Note: the PDK is modified. The flow below ran on IHP SG13G2 with a modified .lib file, in which the cells' delays, pin capacitances and power were randomly rescaled. The results are therefore not those of the original IHP SG13G2. The other PDK files (.lef, .gds, wire RC) are unchanged.

==> config.mk <==
export PLATFORM = ihp-sg13g2
export DESIGN_NAME = ysyx_22050854_ifu
export DESIGN_NICKNAME = d
export VERILOG_FILES = /design/src/rtl/ysyx_22050854_ifu.sv
export SDC_FILE = /design/constraint.sdc
export NUM_CORES = 1
export LEC_CHECK = 0
export CAP_MARGIN = 15
export CORE_MARGIN = 20
export CORE_UTILIZATION = 41
export CTS_BUF_LIST = sg13g2_buf_16
export CTS_CLUSTER_DIAMETER = 80
export DETAILED_ROUTE_END_ITERATION = 10
export DONT_BUFFER_PORTS = 1
export GPL_TIMING_DRIVEN = 1
export HOLD_SLACK_MARGIN = 0.12
export LIB_FILES = /design/modified/sg13g2_stdcell_typ_1p20V_25C.lib
export MAX_ROUTING_LAYER = Metal4
export PLACE_DENSITY = 0.66
export SLEW_MARGIN = 5
export SYNTH_ARGS = -nofsm -noshare
export SYNTH_HDL_FRONTEND = slang
export SYNTH_SLANG_ARGS = --single-unit
==> constraint.sdc <==
create_clock -name clk -period 1.95 [get_ports clk]
set_clock_uncertainty 0.2 [all_clocks]
set_input_delay 0.0975 -clock clk [delete_from_list [all_inputs] [get_ports clk]]
set_output_delay 0.0975 -clock clk [all_outputs]
set_load 0.005 [all_outputs]
==> src/rtl/ysyx_22050854_ifu.sv <==
// Instruction fetch unit: one outstanding imem transaction, decode-side hold register.
// Optional macro YSYX_22050854_IFU_MISALIGN_CHECK_EN faults unaligned PCs without a memory request.
module ysyx_22050854_ifu #(
    parameter logic [31:0] RESET_INST = 32'h00000013
) (
    input  logic        clk,
    input  logic        rst,
    input  logic [31:0] pc_i,
    input  logic        pc_valid_i,
    output logic        pc_ready_o,
    input  logic        flush_i,
    output logic        imem_req_o,
    output logic [31:0] imem_addr_o,
    input  logic        imem_gnt_i,
    input  logic        imem_rvalid_i,
    input  logic [31:0] imem_rdata_i,
    input  logic        imem_err_i,
    output logic        inst_valid_o,
    output logic [31:0] inst_o,
    output logic [31:0] inst_pc_o,
    output logic        fetch_err_o,
    input  logic        inst_ready_i
);

    typedef enum logic [2:0] {
        S_IDLE,
        S_REQ,
        S_WAIT,
        S_HOLD,
        S_DRAIN
    } state_e;

    state_e      state_q, state_d;
    logic [31:0] addr_q, addr_d;
    logic [31:0] inst_q, inst_d;
    logic [31:0] inst_pc_q, inst_pc_d;
    logic        err_q, err_d;
    logic        accept;

    always_comb begin
        // NOTE: every comb output gets a default first, so no path can infer a latch.
        state_d    = state_q;
        addr_d     = addr_q;
        inst_d     = inst_q;
        inst_pc_d  = inst_pc_q;
        err_d      = err_q;
        pc_ready_o = 1'b0;
        accept     = 1'b0;

        unique case (state_q)
            S_IDLE: begin
                pc_ready_o = !flush_i;
                accept     = pc_valid_i && !flush_i;
            end
            S_REQ: begin
                if (flush_i)         state_d = imem_gnt_i ? S_DRAIN : S_IDLE;
                else if (imem_gnt_i) state_d = S_WAIT;
            end
            S_WAIT: begin
                if (flush_i) begin
                    state_d = imem_rvalid_i ? S_IDLE : S_DRAIN;
                end else if (imem_rvalid_i) begin
                    inst_d    = imem_rdata_i;
                    err_d     = imem_err_i;
                    inst_pc_d = addr_q;
                    state_d   = S_HOLD;
                end
            end
            S_HOLD: begin
                // Flush wins over a consume in the same cycle.
                if (flush_i) begin
                    state_d = S_IDLE;
                end else if (inst_ready_i) begin
                    pc_ready_o = 1'b1;
                    accept     = pc_valid_i;
                    state_d    = S_IDLE;
                end
            end
            S_DRAIN: begin
                if (imem_rvalid_i) state_d = S_IDLE;
            end
            default: state_d = S_IDLE;
        endcase

        if (accept) begin
            addr_d  = pc_i;
            state_d = S_REQ;
`ifdef YSYX_22050854_IFU_MISALIGN_CHECK_EN
            if (pc_i[1:0] != 2'b00) begin
                inst_d    = RESET_INST;
                inst_pc_d = pc_i;
                err_d     = 1'b1;
                state_d   = S_HOLD;
            end
`endif
        end

        if (flush_i) begin
            inst_d = RESET_INST;
            err_d  = 1'b0;
        end

        // Reset state is IDLE, but the handshake must stay closed while reset is held.
        if (!rst) pc_ready_o = 1'b0;
    end

    always_ff @(posedge clk or negedge rst) begin
        if (!rst) begin
            state_q   <= S_IDLE;
            addr_q    <= '0;
            inst_q    <= RESET_INST;
            inst_pc_q <= '0;
            err_q     <= 1'b0;
        end else begin
            // NOTE: sequential state uses non-blocking assignments only.
            state_q   <= state_d;
            addr_q    <= addr_d;
            inst_q    <= inst_d;
            inst_pc_q <= inst_pc_d;
            err_q     <= err_d;
        end
    end

    assign imem_req_o   = (state_q == S_REQ);
    assign imem_addr_o  = addr_q;
    assign inst_valid_o = (state_q == S_HOLD);
    assign inst_o       = inst_q;
    assign inst_pc_o    = inst_pc_q;
    assign fetch_err_o  = err_q;

endmodule

==> ihp-sg13g2_excerpts/config.mk <==
# Some lines of ihp-sg13g2/config.mk
# The design's config.mk overrides what is set with ?=.
export DONT_USE_CELLS += \
sg13g2_lgcp_1 \
sg13g2_sighold \
sg13g2_slgcp_1 \
sg13g2_dfrbp_2
export IO_PLACER_V ?= Metal2
export IO_PLACER_H ?= Metal3
export MIN_ROUTING_LAYER    ?= Metal2
export MAX_ROUTING_LAYER    ?= Metal5
==> ihp-sg13g2_excerpts/tech.lef <==
# Some lines of ihp-sg13g2/lef/sg13g2_tech.lef
LAYER Metal1
  TYPE ROUTING ;
  DIRECTION HORIZONTAL ;
  PITCH 0.42 ;
  WIDTH 0.16 ;
END Metal1
LAYER Metal2
  TYPE ROUTING ;
  DIRECTION VERTICAL ;
  PITCH 0.48 ;
  WIDTH 0.20 ;
END Metal2
LAYER Metal3
  TYPE ROUTING ;
  DIRECTION HORIZONTAL ;
  PITCH 0.42 ;
  WIDTH 0.20 ;
END Metal3
LAYER Metal4
  TYPE ROUTING ;
  DIRECTION VERTICAL ;
  PITCH 0.48 ;
  WIDTH 0.20 ;
END Metal4
LAYER Metal5
  TYPE ROUTING ;
  DIRECTION HORIZONTAL ;
  PITCH 0.42 ;
  WIDTH 0.20 ;
END Metal5
# Some lines of ihp-sg13g2/lef/sg13g2_stdcell.lef
SITE CoreSite
  CLASS CORE ;
  SIZE 0.48 BY 3.78 ;
END CoreSite
==> ihp-sg13g2_excerpts/setRC.tcl <==
# Some lines of ihp-sg13g2/setRC.tcl
# Resistance in kohm and capacitance in pF, per um of wire. Final timing uses extracted values instead.
set_layer_rc -layer Metal2 -resistance 2.53519E-03 -capacitance 1.69121E-04
set_layer_rc -layer Metal3 -resistance 1.54329E-03 -capacitance 1.82832E-04
set_layer_rc -layer Metal4 -resistance 6.31424E-04 -capacitance 1.66454E-04
set_layer_rc -layer Metal5 -resistance 6.84051E-04 -capacitance 8.57431E-05
set_wire_rc -signal -resistance 2.07259E-03 -capacitance 1.73072E-04
set_wire_rc -clock -resistance 2.48603E-03 -capacitance 1.44812E-04
==> ihp-sg13g2_excerpts/modified/cells.lib <==
/* modified .lib: these are not the original PDK's values */
/* Excerpt of the modified library that the flow read. It holds, for a selection of cell families,
   the type with the most instances after synthesis of the first run. It also covers part of the
   worst setup path after layout of the first run. Delay tables are given for some arcs of that
   path, cut to the rows and columns near its slews and loads. Where several tables fit an arc's
   edges, the slowest sets its delay; tables that set no delay on this path are left out. Further
   tables are examples, with their first few index points only. Everything else is left out. */
/* /design/modified/sg13g2_stdcell_typ_1p20V_25C.lib (modified) */
library (sg13g2_stdcell_typ_1p20V_25C) {
  delay_model : table_lookup;
  capacitive_load_unit (1,pf);
  leakage_power_unit : "1pW";
  time_unit : "1ns";
  voltage_unit : "1V";
  input_threshold_pct_fall : 50;
  input_threshold_pct_rise : 50;
  nom_voltage : 1.2;
  output_threshold_pct_fall : 50;
  output_threshold_pct_rise : 50;
  slew_lower_threshold_pct_fall : 20;
  slew_lower_threshold_pct_rise : 20;
  slew_upper_threshold_pct_fall : 80;
  slew_upper_threshold_pct_rise : 80;
  power_lut_template (POWER_7x7ds1) {
    variable_1 : input_transition_time;
    variable_2 : total_output_net_capacitance;
  }
  lu_table_template (TIMING_DELAY_7x7ds1) {
    variable_1 : input_net_transition;
    variable_2 : total_output_net_capacitance;
  }
  power_lut_template (passive_POWER_7x1ds1) {
    variable_1 : input_transition_time;
  }
  cell (sg13g2_a21oi_1) {
    area : 9.072;
    cell_leakage_power : 131.649;
    pin (Y) {
      direction : "output";
      function : "!((A1*A2)+B1)";
      max_capacitance : 0.3;
      timing () {
        related_pin : "A1";
        timing_sense : negative_unate;
        timing_type : combinational;
        cell_rise (TIMING_DELAY_7x7ds1) {
          index_1 ("0.0186, 0.0966, 0.174");
          index_2 ("0.001, 0.0234, 0.039");
          values ( \
            "0.0295534, 0.112583, 0.169304", \
            "0.0457681, 0.133032, 0.19002", \
            "0.0546441, 0.150225, 0.207938" \
          );
        }
      }
    }
    pin (A1) {
      direction : "input";
      capacitance : 0.00213988;
    }
    pin (A2) {
      direction : "input";
      capacitance : 0.00216514;
    }
    pin (B1) {
      direction : "input";
      capacitance : 0.00204359;
    }
  }
  cell (sg13g2_and2_1) {
    area : 9.072;
    cell_leakage_power : 130.73;
    pin (X) {
      direction : "output";
      function : "(A*B)";
      max_capacitance : 0.3;
      timing () {
        related_pin : "B";
        timing_sense : positive_unate;
        timing_type : combinational;
        cell_rise (TIMING_DELAY_7x7ds1) {
          index_1 ("0.0186, 0.0966");
          index_2 ("0.001, 0.0234, 0.039, 0.0648");
          values ( \
            "0.051731, 0.101986, 0.133807, 0.186086", \
            "0.0743009, 0.125132, 0.156994, 0.209295" \
          );
        }
      }
    }
    pin (A) {
      direction : "input";
      capacitance : 0.00180522;
    }
    pin (B) {
      direction : "input";
      capacitance : 0.00180065;
    }
  }
  cell (sg13g2_buf_8) {
    area : 23.5872;
    cell_leakage_power : 450.249;
    pin (X) {
      direction : "output";
      function : "A";
      max_capacitance : 2.4;
    }
    pin (A) {
      direction : "input";
      capacitance : 0.0087371;
    }
  }
  cell (sg13g2_dfrbpq_1) {
    area : 48.9888;
    cell_leakage_power : 612.619;
    pin (Q) {
      direction : "output";
      function : "IQ";
      max_capacitance : 0.3;
      timing () {
        related_pin : "CLK";
        timing_sense : non_unate;
        timing_type : rising_edge;
        cell_rise (TIMING_DELAY_7x7ds1) {
          index_1 ("0.0186, 0.0966, 0.174");
          index_2 ("0.001, 0.0234, 0.039");
          values ( \
            "0.132865, 0.188323, 0.225141", \
            "0.164801, 0.220747, 0.257664", \
            "0.186619, 0.242462, 0.27937" \
          );
        }
      }
    }
    pin (CLK) {
      direction : "input";
      capacitance : 0.00213265;
      internal_power () {
        rise_power (passive_POWER_7x1ds1) {
          index_1 ("0.0186, 0.0966");
          values ( \
            "0.00972118, 0.00938124" \
          );
        }
      }
    }
    pin (D) {
      direction : "input";
      capacitance : 0.00109311;
    }
    pin (RESET_B) {
      direction : "input";
      capacitance : 0.00391673;
    }
    ff (IQ,IQN) {
      clear : "RESET_B'";
      clocked_on : "CLK";
      next_state : "D";
    }
  }
  cell (sg13g2_dlygate4sd3_1) {
    area : 16.3296;
    pin (X) {
      direction : "output";
      function : "A";
      max_capacitance : 0.3;
      timing () {
        related_pin : "A";
        timing_sense : positive_unate;
        timing_type : combinational;
        cell_fall (TIMING_DELAY_7x7ds1) {
          index_1 ("0.0186, 0.0966");
          index_2 ("0.001, 0.0234, 0.039");
          values ( \
            "0.269198, 0.327789, 0.357395", \
            "0.301556, 0.36013, 0.389347" \
          );
        }
      }
    }
    pin (A) {
      direction : "input";
      capacitance : 0.00153179;
    }
  }
  cell (sg13g2_inv_1) {
    area : 5.4432;
    cell_leakage_power : 66.1534;
    pin (Y) {
      direction : "output";
      function : "!(A)";
      max_capacitance : 0.3;
      timing () {
        related_pin : "A";
        timing_sense : negative_unate;
        timing_type : combinational;
        cell_rise (TIMING_DELAY_7x7ds1) {
          index_1 ("0.0186, 0.0966, 0.174");
          index_2 ("0.001, 0.0234, 0.039");
          values ( \
            "0.0143953, 0.0594278, 0.0896959", \
            "0.0278834, 0.0891653, 0.120639", \
            "0.0346215, 0.112721, 0.147866" \
          );
        }
      }
    }
    pin (A) {
      direction : "input";
      capacitance : 0.00301082;
    }
  }
  cell (sg13g2_mux2_1) {
    area : 18.144;
    cell_leakage_power : 258.656;
    pin (X) {
      direction : "output";
      function : "(!S*A0)+(S*A1)";
      max_capacitance : 0.3;
      timing () {
        related_pin : "S";
        timing_sense : negative_unate;
        timing_type : combinational;
        when : "(A0 * !A1)";
        cell_fall (TIMING_DELAY_7x7ds1) {
          index_1 ("0.0186, 0.0966, 0.174");
          index_2 ("0.001, 0.0234");
          values ( \
            "0.0831642, 0.12281", \
            "0.103195, 0.142798", \
            "0.11596, 0.155492" \
          );
        }
      }
      internal_power () {
        related_pin : "S";
        rise_power (POWER_7x7ds1) {
          index_1 ("0.0186, 0.0966");
          index_2 ("0.001, 0.0234, 0.039");
          values ( \
            "0.0125259, 0.0130512, 0.0130891", \
            "0.0123999, 0.0128985, 0.0129791" \
          );
        }
      }
    }
    pin (A0) {
      direction : "input";
      capacitance : 0.0020298;
    }
    pin (A1) {
      direction : "input";
      capacitance : 0.00210577;
    }
    pin (S) {
      direction : "input";
      capacitance : 0.00368673;
    }
  }
  cell (sg13g2_nand2_1) {
    area : 7.2576;
    cell_leakage_power : 50.3723;
    pin (Y) {
      direction : "output";
      function : "!(A*B)";
      max_capacitance : 0.3;
      timing () {
        related_pin : "A";
        timing_sense : negative_unate;
        timing_type : combinational;
        cell_rise (TIMING_DELAY_7x7ds1) {
          index_1 ("0.0186, 0.0966");
          index_2 ("0.001, 0.0234, 0.039");
          values ( \
            "0.0165841, 0.063408, 0.0949701", \
            "0.0319051, 0.0945445, 0.127232" \
          );
        }
      }
    }
    pin (A) {
      direction : "input";
      capacitance : 0.00279935;
    }
    pin (B) {
      direction : "input";
      capacitance : 0.00288878;
    }
  }
  cell (sg13g2_nor2_2) {
    area : 10.8864;
    pin (Y) {
      direction : "output";
      function : "!(A+B)";
      max_capacitance : 0.3;
      timing () {
        related_pin : "A";
        timing_sense : negative_unate;
        timing_type : combinational;
        cell_rise (TIMING_DELAY_7x7ds1) {
          index_1 ("0.0186, 0.0966, 0.174");
          index_2 ("0.001, 0.0234");
          values ( \
            "0.0248186, 0.0669079", \
            "0.0395187, 0.0862457", \
            "0.046992, 0.10126" \
          );
        }
      }
    }
    pin (A) {
      direction : "input";
      capacitance : 0.00475872;
    }
    pin (B) {
      direction : "input";
      capacitance : 0.00459554;
    }
  }
  cell (sg13g2_nor2b_1) {
    area : 9.072;
    cell_leakage_power : 95.0883;
    pin (Y) {
      direction : "output";
      function : "!(A+!B_N)";
      max_capacitance : 0.3;
    }
    pin (A) {
      direction : "input";
      capacitance : 0.00239725;
    }
    pin (B_N) {
      direction : "input";
      capacitance : 0.00185806;
    }
  }
  cell (sg13g2_o21ai_1) {
    area : 9.072;
    cell_leakage_power : 122.841;
    pin (Y) {
      direction : "output";
      function : "!((A1+A2)*B1)";
      max_capacitance : 0.3;
      timing () {
        related_pin : "A1";
        timing_sense : negative_unate;
        timing_type : combinational;
        cell_rise (TIMING_DELAY_7x7ds1) {
          index_1 ("0.0186, 0.0966");
          index_2 ("0.001, 0.0234");
          values ( \
            "0.0414417, 0.138649", \
            "0.0591159, 0.15874" \
          );
        }
      }
      internal_power () {
        related_pin : "B1";
        rise_power (POWER_7x7ds1) {
          index_1 ("0.0186, 0.0966, 0.174");
          index_2 ("0.001, 0.0234, 0.039");
          values ( \
            "0.00176066, 0.00229458, 0.00228666", \
            "0.00160122, 0.0020492, 0.00208971", \
            "0.00175537, 0.00189881, 0.00204057" \
          );
        }
      }
    }
    pin (A1) {
      direction : "input";
      capacitance : 0.00330412;
    }
    pin (A2) {
      direction : "input";
      capacitance : 0.00327379;
    }
    pin (B1) {
      direction : "input";
      capacitance : 0.00314544;
    }
  }
  cell (sg13g2_or3_2) {
    area : 14.5152;
    cell_leakage_power : 212.981;
    pin (X) {
      direction : "output";
      function : "(A+B+C)";
      max_capacitance : 0.6;
      timing () {
        related_pin : "A";
        timing_sense : positive_unate;
        timing_type : combinational;
        cell_rise (TIMING_DELAY_7x7ds1) {
          index_1 ("0.0186, 0.0966");
          index_2 ("0.001, 0.0468, 0.078");
          values ( \
            "0.0431918, 0.0859131, 0.111391", \
            "0.0685821, 0.111713, 0.137117" \
          );
        }
      }
    }
    pin (A) {
      direction : "input";
      capacitance : 0.00268912;
    }
    pin (B) {
      direction : "input";
      capacitance : 0.0026224;
    }
    pin (C) {
      direction : "input";
      capacitance : 0.00249258;
    }
  }
}
# results with the modified .lib
; Cells and area after synthesis of the first run, for the excerpt's cell types
[synth_cells_by_type]
columns = cell_type, count, area_um2
row1 = dfrbpq_1, 100, 4898.9
row2 = mux2_1, 62, 1124.9
row3 = o21ai_1, 36, 326.6
row4 = nand2_1, 36, 261.3
row5 = inv_1, 34, 185.1
row6 = buf_8, 7, 165.1
row7 = a21oi_1, 4, 36.3
row8 = and2_1, 3, 27.2
row9 = nor2b_1, 3, 27.2
row10 = nor2_2, 2, 21.8
row11 = or3_2, 1, 14.5
row12 = types not in the excerpt (14), 23, 370.1
row13 = total, 311, 7458.9

; Worst setup path after layout of the first run, arc by arc
; Loads are pin plus wire capacitance. Wire resistance can move a delay away from a plain table lookup.
[layout_path_start]
kind = input to register
input_arrival_ns = 0.0975
[layout_arcs]
columns = cell_type, pins, edge_in_out, wire_delay_in_ns, input_transition_ns, load_pF, arc_delay_ns, t_out_ns
row1 = dlygate4sd3_1, A->X, fall->fall, 0.0001, 0.0001, 0.0336, 0.3391, 0.4367
row2 = nor2_2, A->Y, fall->rise, 0.0009, 0.0957, 0.0082, 0.0543, 0.4919
row3 = and2_1, B->X, rise->rise, 0.0001, 0.0389, 0.0112, 0.0804, 0.5724
row4 = and2_1, B->X, rise->rise, 0.0001, 0.0414, 0.0282, 0.1181, 0.6906
row5 = buf_1, A->X, rise->rise, 0.0004, 0.0892, 0.0470, 0.1579, 0.8489
row6 = buf_1, A->X, rise->rise, 0.0016, 0.1472, 0.0462, 0.1690, 1.0195
row7 = mux2_1, S->X, rise->fall, 0.0010, 0.1450, 0.0052, 0.1186, 1.1391
row8 = dlygate4sd3_1, A->X, fall->fall, 0.0000, 0.0244, 0.0054, 0.2832, 1.4224
[layout_path_end]
arrival_time_ns = 1.4225
t_required_ns = 1.8056
slack_ns = 0.3831

# results with the modified .lib
==> reports/metrics.cfg, run 1 <==
[setup_path]
crit_required_ns=1.81
criticalPathCategory=in -> reg
start_kind=input port
worst_r2r_path_depth=8
ff2ff_setup_slack_ns=0.42
worstPathMaxFanout=8
endpoint_kind=register
r2r_start=state_q[1]$_DFFE_PN0P_
cp_data_arrival_time_ns=1.42
r2r_end=inst_o[30]$_DFFE_PN0P_

[synth]
yosysTopAreaCell=dfrbpq_1
postSynthCellCount=311
yosysMostFrequentCell=dfrbpq_1
synth_top_cells_by_count=dfrbpq_1 (100), mux2_1 (62), nand2_1 (36), o21ai_1 (36), inv_1 (34)
synth_simple_gate_area_share_pct=5.79
yosysUniqueCellTypes=25
synth_compound_area_share_pct=5.72
yosysTopAreaCellShare_pct=65.7
synth_area_per_cell_um2=24.0
synthXorXnorAreaFrac_pct=0
synth_comb_area_leader=multiplexers
synth-seq-cells=100
synth_area_leaders=dfrbpq_1 (66%), mux2_1 (15%), o21ai_1 (4.4%)
yosysWarningCount=1
syn_area_um2=7460
synthMuxAreaShare_pct=15.6
synth_ff_type=dfrbpq_1
syn-num-nets=383
seq_area_frac_synth_pct=65.7

[min_path]
hold_path.class=reg -> reg
min_from=inst_pc_o[9]$_DFFE_PN0P_
min_to=inst_pc_o[9]$_DFFE_PN0P_
holdPathStages=1

[cts]
htreeDepth=4
post_cts_resized=0
clock-sinks=100
clock_path_buffers=2
clk_pin_slew_ns=0.02
cts_tree=built
numCtsBuffers=17
cts_root_buf=buf_16
clock_latency_ns=0.16

[placed_design]
placed_area_um2=7240
gp_congestion=0.697
placed_cells=314
io_buffer_count=0
hpwl_um=10900

[routing]
wirelength_um=19500
wl_metal3_um=7640
route.metal4.wl_um=975
wl_per_cell_um=35.6
detail-route-antenna-nets=0
wl_metal2_um=10900
vias_per_cell=5.79
drc_errors=0
vias=3167
detailedRoute.firstPassIterationCount=4
drtIter0Drc=211

[timing]
fin_tns_setup_ns=0
fmax_mhz=638
rsz0062_at_grt=false
tightestPinTransition_ns=0.196
finalSetupViolCount=0
max_slew_margin_pct=92.2
drv_slew=0
hold_violations=0
fin_crit_ns=1.57
period_share_pct=80.4
drv_fanout=2

[outcome]
failed_checks=max-fanout violations
outcome=finished, violations left

[global_routing]
grt_pass1_wl_um=23900
grt_util_all_layers_pct=10.0
first_global_vias=2883
grt_max_degree=102
antenna_found_initial=0
gr-total-overflow=0

[finish]
stdcell_count=547
diodes=0
nNetsFinal=609
fin_area_um2=11400
fillers=674
areaGrowthSynthToFinish_pct=53.3
drive_gt1_share_pct=4.75

[floorplanning]
ios=172
fp-row-count=34
fp.dieH_um=175
coreArea_um2=17300
taps=0
die-area_um2=30600
die_w_um=175
start_util_pct=43.2

[power]
powerDensity_nw_per_um2=761
peakVddDrop_v=0.00928
p_leak_nw=377

[flow_run]
maxCapViolations=0

-- per-stage QoR --
stage / worst slack, ns / util (%) / hold slack (ns) / total power, mW
after floorplan: 1.09 / - / -0.0468 / 4.27
after global placement: 0.756 / 41.9 / -0.0449 / 4.42
after detailed placement: 0.731 / 41.9 / -0.0433 / 4.44
after CTS: 0.411 / 56.4 / -0.187 / 7.55
after global routing: 0.293 / 66.2 / 0.0613 / 8.99
final: 0.383 / 66.2 / 0.0455 / 8.70
-- timing repair --
action / 4_1_cts / 5_1_grt
setup buffers: 0 / 0
hold buffers: 102 / 102
endpoints found under the hold margin: 201 / 161
setup endpoints to repair: 0 / 0
-- registers in the layout (all words and copies together) (netlist names) --
name / count
fetch_err_o: 1
imem_addr_o: 32
inst_o: 32
inst_pc_o: 32
state_q: 3
-- cell usage in the layout (no fill, tap or decap), types with 2 or more instances in the layout --
master,count
a21oi_1,4
a22oi_1,2
and2_1,3
buf_1,18
buf_16,18
dfrbpq_1,100
dlygate4sd3_1,203
inv_1,46
mux2_1,62
mux2_2,2
nand2_1,36
nor2_1,2
nor2_2,2
nor2b_1,3
nor2b_2,2
o21ai_1,36
-- per-layer routing --
| metal | global-route usage (%) | share of wire [%] |
|---|---|---|
| Metal2 | 18.7 | 56 |
| Metal3 | 10.8 | 39 |
| Metal4 | 0.235 | 5.0 |
| Metal5 | - | 0 |
-- power by group --
group / switching, mW / internal (mW)
Combinational: 0.361 / 2.02
Clock: 0.574 / 2.07
Sequential: 0.397 / 3.28
Total: 1.33 / 7.36
-- critical path, stage by stage --
cell and delay [ns]:
dlygate4sd3_1 0.34, nor2_2 0.05, and2_1 0.08, and2_1 0.12, buf_1 0.16, buf_1 0.17, mux2_1 0.12, dlygate4sd3_1 0.28
-- cell families (layout without fill, tap and decap cells) --
kind of cell	Yosys count	count (layout)
buffers and inverters	49	285
and+or+nand+nor	53	53
muxes	64	64
AOI/OAI and AO/OA	45	45
DFF	100	100
-- layout make-up --
cell class | instances | area, µm² | share of cell area, %
flip-flops and latches | 100 | 4900 | 42.8
multi-input cells | 162 | 2020 | 17.7
clock inverters | 12 | 65.3 | 0.571
inverters | 34 | 185 | 1.62
repair buffers | 222 | 3490 | 30.5
clock buffers | 17 | 771 | 6.74
-- worst max path at each step --
stage	from	cells after the start	to	slack [ns]
global placement	state_q[2]$_DFFE_PN0P_	6	imem_addr_o[0]$_DFFE_PN0P_	0.76
floorplan	state_q[1]$_DFFE_PN0P_	5	inst_pc_o[10]$_DFFE_PN0P_	1.09
finish	flush_i	8	imem_addr_o[27]$_DFFE_PN0P_	0.38
CTS	flush_i	8	imem_addr_o[12]$_DFFE_PN0P_	0.41
global route	flush_i	8	imem_addr_o[27]$_DFFE_PN0P_	0.29
detailed placement	state_q[2]$_DFFE_PN0P_	6	imem_addr_o[22]$_DFFE_PN0P_	0.73
Power figures use the tool's default switching activity.
==> run 2, diff against run 1 <==
--- a/config.mk
+++ b/config.mk
@@ -16,7 +16,7 @@
 export HOLD_SLACK_MARGIN = 0.12
 export LIB_FILES = /design/modified/sg13g2_stdcell_typ_1p20V_25C.lib
 export MAX_ROUTING_LAYER = Metal4
-export PLACE_DENSITY = 0.66
+export PLACE_DENSITY = 0.68
 export SLEW_MARGIN = 5
 export SYNTH_ARGS = -nofsm -noshare
 export SYNTH_HDL_FRONTEND = slang
==> constraint.sdc (replaced) <==
create_clock -name clk -period 1.3 [get_ports clk]
set_clock_uncertainty 0.2 [all_clocks]
set_input_delay 0.065 -clock clk [delete_from_list [all_inputs] [get_ports clk]]
set_output_delay 0.065 -clock clk [all_outputs]
set_load 0.005 [all_outputs]
# results with the modified .lib
==> reports/metrics.cfg, run 2 (synthesis results as in run 1) <==
[outcome]
outcome=finished, violations left
failed_checks=negative hold slack, max-fanout violations, negative setup slack

[routing]
drc_errors=0  ; unchanged
wl_per_cell_um=37.2  ; +4.4%
wirelength_um=20500  ; +5.0%
detail-route-antenna-nets=0  ; unchanged
detailedRoute.firstPassIterationCount=4  ; unchanged
vias=3339  ; +5.4%
vias_per_cell=6.07  ; +4.9%
drtIter0Drc=279  ; +32%

[timing]
drv_fanout=1  ; -1
fin_tns_setup_ns=-0.00550  ; -0.00550 ns
holdWs_ns=-0.198  ; -0.243 ns
fmax_mhz=766
fin_crit_ns=1.31
tightestPinTransition_ns=0.141  ; -0.0548 ns
worst_slack_ns=-0.00550  ; -0.389 ns
finalSetupViolCount=1  ; +1
hold_violations=100  ; +100
period_share_pct=100
max_slew_margin_pct=94.4  ; +2.2 points
drv_slew=0  ; unchanged

[floorplanning]
ios=172  ; unchanged
taps=0  ; unchanged
coreArea_um2=17300  ; unchanged
fp-row-count=34  ; unchanged
start_util_pct=43.2  ; unchanged
die-area_um2=30600  ; unchanged
fp.dieH_um=175  ; unchanged
die_w_um=175  ; unchanged

[setup_path]
criticalPathCategory=reg -> reg
crit_chain=buf_2 -> nor2b_2 -> nand2_1 -> or2_2 -> buf_1 -> o21ai_1 -> dlygate4sd3_1
crit_required_ns=1.15  ; -0.66 ns
cpPeakStageDelay_ns=0.30  ; -0.04 ns
cpMaxStageDelayCell=dlygate4sd3_1
endpoint_kind=register
cp_data_arrival_time_ns=1.16  ; -0.26 ns
worstPathMaxFanout=8  ; unchanged
start_kind=register

[cts]
clock_path_buffers=2  ; unchanged
clock_latency_ns=0.16  ; about the same
numCtsBuffers=17  ; unchanged
cts_tree=built
cts_root_buf=buf_16
clock-sinks=100  ; unchanged
htreeDepth=4  ; unchanged
clk_pin_slew_ns=0.02  ; about the same

[power]
swShare_pct=15.9  ; +0.59 points
power.internal_mw=10.7  ; +45%
peakVddDrop_v=0.0107  ; +15%
p_clk_share_pct=31.5  ; +1.1 points
powerDensity_nw_per_um2=1100  ; +45%
p_leak_nw=373  ; -0.90%
p_seq_share_pct=43.6  ; +1.3 points
p_sw_mw=2.02  ; +51%
comb_power_share_pct=24.9  ; -2.5 points
total_power_mw=12.7  ; +46%

[global_routing]
grt_max_degree=102  ; unchanged
first_global_vias=2897  ; +0.49%
gr-total-overflow=0  ; unchanged
grt_pass1_wl_um=24200  ; +1.0%
grt_util_all_layers_pct=10.0  ; +0.036 points
antenna_found_initial=0  ; unchanged

[finish]
final_cell_mix=dlygate4sd3_1 (201), dfrbpq_1 (100), mux2_1 (62), inv_1 (46)
stdcell_count=550  ; +0.55%
nNetsFinal=612  ; +0.49%
fillers=684  ; +1.5%
layout_commonest_cell=dlygate4sd3_1
areaGrowthSynthToFinish_pct=54.3
drive_gt1_share_pct=6.73  ; +2.0 points
diodes=0  ; unchanged

[placed_design]
place_ws_ns=0.198  ; -0.533 ns
gp_congestion=0.690  ; -1.0%
hpwl_um=10800  ; -0.12%
io_buffer_count=0  ; unchanged
placed_cells=319  ; +1.6%

[min_path]
hold_path.class=in -> async

[flow_run]
maxCapViolations=0  ; unchanged

## run 2: layout make-up
class	instances	area (µm²)	share of cell area (%)
multi-input combinational	162	2030	17.7
clock inverter	12	65.3	0.567
clock buffer	17	771	6.70
inverter	34	185	1.61
sequential	100	4900	42.6
timing repair buffer	225	3560	30.9
## run 2: path summary, 6_finish.rpt
| kind | slack, ns | to | startpoint | cells past startpoint |
|---|---|---|---|---|
| setup / recovery | -0.005 | fetch_err_o$_DFFE_PN0P_ | state_q[1]$_DFFE_PN0P_ | 7 |
| hold / removal | -0.20 | inst_o[19]$_DFFE_PN0P_ | rst | 0 |
| setup reg to reg | -0.005 | fetch_err_o$_DFFE_PN0P_ | state_q[1]$_DFFE_PN0P_ | 7 |
| hold reg to reg | 0.05 | inst_pc_o[25]$_DFFE_PN0P_ | inst_pc_o[25]$_DFFE_PN0P_ | 1 |
| max in group asynchronous | 0.98 | imem_addr_o[15]$_DFFE_PN0P_ | rst | 0 |
| min in group clk | 0.03 | pc_ready_o | rst | 1 |
## run 2: per-layer routing
metal   wire [µm]  up-vias  part of all wire [%]  global-route usage (%)
Metal1          -     1584                     -                       -
Metal3       7970      121                    39                    10.9
Metal5          0        -                     0                       -
Metal2      11600     1634                    57                    18.5
Metal4        864        0                   4.2                   0.426
## run 2: timing repair
action,in CTS,in global routing
hold buffers,101,101
resized for setup,0,9
setup buffers,0,0
hold endpoints to repair,201,171
setup endpoints to repair,0,30
## run 2: power groups by stage
stage / clock (mW) / combinational (mW) / sequential [mW]
2_1_floorplan: 0 / 1.15 / 5.25
4_1_cts: 4.00 / 1.56 / 5.55
5_1_grt: 4.10 / 3.30 / 5.65
3_3_place_gp: 0 / 1.17 / 5.57
6_report: 3.99 / 3.16 / 5.53
3_5_place_dp: 0 / 1.20 / 5.56
## run 2: metrics by stage
step                      utilization [%]  cell area [µm²]  hold slack, ns
after floorplan                         -             7460         -0.0793
after CTS                            57.0             9840          -0.218
after global routing                 66.6            11500          -0.197
after global placement               42.6             7360         -0.0773
after detailed placement             42.6             7360         -0.0777
final                                66.6            11500          -0.198
## run 2: worst max-delay path, delay by kind of cell (launching register included)
kind / cells / cell delay (ns)
compound gates: 1 / 0.10
buf+inv: 3 / 0.49
simple gates: 3 / 0.26
flops: 1 / 0.15
==> run 3, diff against run 2 <==
--- a/config.mk
+++ b/config.mk
@@ -16,7 +16,7 @@
 export HOLD_SLACK_MARGIN = 0.12
 export LIB_FILES = /design/modified/sg13g2_stdcell_typ_1p20V_25C.lib
 export MAX_ROUTING_LAYER = Metal4
-export PLACE_DENSITY = 0.68
+export PLACE_DENSITY = 0.66
 export SLEW_MARGIN = 5
 export SYNTH_ARGS = -nofsm -noshare
 export SYNTH_HDL_FRONTEND = slang
==> constraint.sdc (replaced) <==
create_clock -name clk -period 1.27 [get_ports clk]
set_clock_uncertainty 0.2 [all_clocks]
set_input_delay 0.0635 -clock clk [delete_from_list [all_inputs] [get_ports clk]]
set_output_delay 0.0635 -clock clk [all_outputs]
set_load 0.005 [all_outputs]
# results with the modified .lib
==> reports/metrics.cfg, run 3 (synthesis results as in run 1) <==
[outcome]
outcome=finished, violations left
failed_checks=negative hold slack, max-fanout violations

[setup_path]
cp_data_arrival_time_ns=1.13  ; -0.03 ns
cpMaxStageDelayCell=dlygate4sd3_1
worst_r2r_path_depth=7  ; unchanged
crit_required_ns=1.14  ; about the same
crit_chain=dlygate4sd3_1 -> nand2_1 -> a21oi_2 -> and2_1 -> buf_8 -> buf_1 -> mux2_1 -> dlygate4sd3_1
r2r_start=state_q[2]$_DFFE_PN0P_
criticalPathCategory=in -> reg
cpPeakStageDelay_ns=0.28  ; -0.02 ns
r2r_end=imem_addr_o[6]$_DFFE_PN0P_
start_kind=input port
cp_common_cell=dlygate4sd3_1
endpoint_kind=register
cp_num_buf_inv=4  ; +1
critPathTopFamily=buffers and inverters
ff2ff_setup_slack_ns=0.01  ; +0.02 ns
worstPathMaxFanout=8  ; unchanged

[routing]
wirelength_um=19500  ; -4.8%
drc_errors=0  ; unchanged
detailedRoute.firstPassIterationCount=4  ; unchanged
drtIter0Drc=198  ; -29%
wl_per_cell_um=35.2  ; -5.5%
wl_metal2_um=11200  ; -3.4%
vias=3221  ; -3.5%
wl_metal3_um=7660  ; -4.0%
detail-route-antenna-nets=0  ; unchanged
route.metal4.wl_um=601  ; -30%
vias_per_cell=5.81  ; -4.2%

[finish]
layout_commonest_cell=dlygate4sd3_1
final_cell_mix=dlygate4sd3_1 (202), dfrbpq_1 (98), mux2_1 (62), inv_1 (46)
nNetsFinal=616  ; +0.65%
drive_gt1_share_pct=6.68  ; -0.049 points
diodes=0  ; unchanged
utilization_pct=66.5  ; -0.095 points
stdcell_count=554  ; +0.73%
areaGrowthSynthToFinish_pct=54.1

[floorplanning]
fp.dieH_um=175  ; unchanged
die_w_um=175  ; unchanged
fp-row-count=34  ; unchanged
coreArea_um2=17300  ; unchanged
ios=172  ; unchanged
taps=0  ; unchanged
die-area_um2=30600  ; unchanged
start_util_pct=43.2  ; unchanged

[placed_design]
placed_cells=320  ; +0.31%
io_buffer_count=0  ; unchanged
gp_congestion=0.698  ; +1.1%
hpwl_um=11100  ; +2.6%

[timing]
finalSetupViolCount=0  ; -1
fmax_mhz=788
fin_tns_setup_ns=0  ; +0.00550 ns
drv_slew=0  ; unchanged
drv_fanout=1  ; unchanged
max_slew_margin_pct=93.8  ; -0.54 points
tightestPinTransition_ns=0.155  ; +0.0135 ns
fin_crit_ns=1.27
hold_violations=101  ; +1.0%
period_share_pct=100
holdWs_ns=-0.196  ; +0.00148 ns

[global_routing]
grt_pass1_wl_um=24600  ; +1.8%
first_global_vias=2906  ; +0.31%
grt_util_all_layers_pct=10.2  ; +0.20 points
antenna_found_initial=0  ; unchanged
grt_max_degree=102  ; unchanged
gr-total-overflow=0  ; unchanged

[power]
powerDensity_nw_per_um2=1090  ; -0.57%
peakVddDrop_v=0.0107  ; -0.28%
p_leak_nw=373  ; about the same
total_power_mw=12.6  ; -0.71%

[cts]
cts_root_buf=buf_16
clock_latency_ns=0.15  ; about the same
cts_tree=built
htreeDepth=4  ; unchanged
clock_path_buffers=2  ; unchanged
clock-sinks=100  ; unchanged
clk_pin_slew_ns=0.02  ; about the same
numCtsBuffers=17  ; unchanged

[flow_run]
maxCapViolations=0  ; unchanged

[min_path]
hold_path.class=in -> async

## run 3: changes by cell type in the layout (fill, tap and decap cells not counted), moves of 2 or more
cell and delta:
buf_1 +5, buf_8 -4, buf_4 +2, dfrbpq_1 -2, dfrbpq_2 +2
## run 3: what timing repair did
item	4_1_cts	5_1_grt
setup buffers	0	3
hold endpoints to repair	201	168
resized for setup	0	4
hold buffers	101	101
setup endpoints to repair	0	21
## run 3: where the power goes
part | internal (mW) | switching (mW)
combinational | 2.42 | 0.464
clock | 3.17 | 0.878
sequential | 5.04 | 0.608
total | 10.6 | 1.95
## run 3: cell type report
type	count	area [µm²]
Fill cell	688	5780
Multi-Input combinational cell	162	2030
Clock buffer	17	771
Inverter	34	185
Timing Repair Buffer	229	3540
Clock inverter	12	65.3
Sequential cell	100	4900
## run 3: per-layer routing
metal | global-route usage, % | up-vias | part of all wire (%)
Metal5 | - | - | 0
Metal4 | 0.265 | 0 | 3.1
Metal3 | 11.0 | 82 | 39
Metal2 | 19.2 | 1548 | 58
Metal1 | - | 1591 | -
## run 3: metrics by stage
step	setup WS [ns]	hold slack [ns]	cell area, µm²
finish	0.000168	-0.196	11500
global route	-0.0184	-0.166	11500
CTS	0.0222	-0.220	9810
detailed placement	0.224	-0.0776	7330
global placement	0.258	-0.0789	7330
floorplan	0.410	-0.0808	7460
## run 3: worst max-delay path by stage
stage                                start                           to  slack (ns)  depth (start not counted)
CTS                 state_q[2]$_DFFE_PN0P_  imem_addr_o[15]$_DFFE_PN0P_        0.02                          6
global placement    state_q[2]$_DFFE_PN0P_  imem_addr_o[26]$_DFFE_PN0P_        0.26                          5
finish                        inst_ready_i   imem_addr_o[6]$_DFFE_PN0P_      0.0002                          8
detailed placement  state_q[2]$_DFFE_PN0P_  imem_addr_o[22]$_DFFE_PN0P_        0.22                          5
global route        state_q[0]$_DFFE_PN0P_    inst_pc_o[19]$_DFFE_PN0P_       -0.02                          7
floorplan           state_q[1]$_DFFE_PN0P_    inst_pc_o[10]$_DFFE_PN0P_        0.41                          5
## run 3: worst register-to-register path: stages, from the launching register on
cell and delay [ns]:
dfrbpq_2 0.18, nor2_2 0.05, and2_1 0.08, and2_1 0.13, buf_8 0.09, buf_1 0.09, mux2_1 0.10, dlygate4sd3_1 0.27
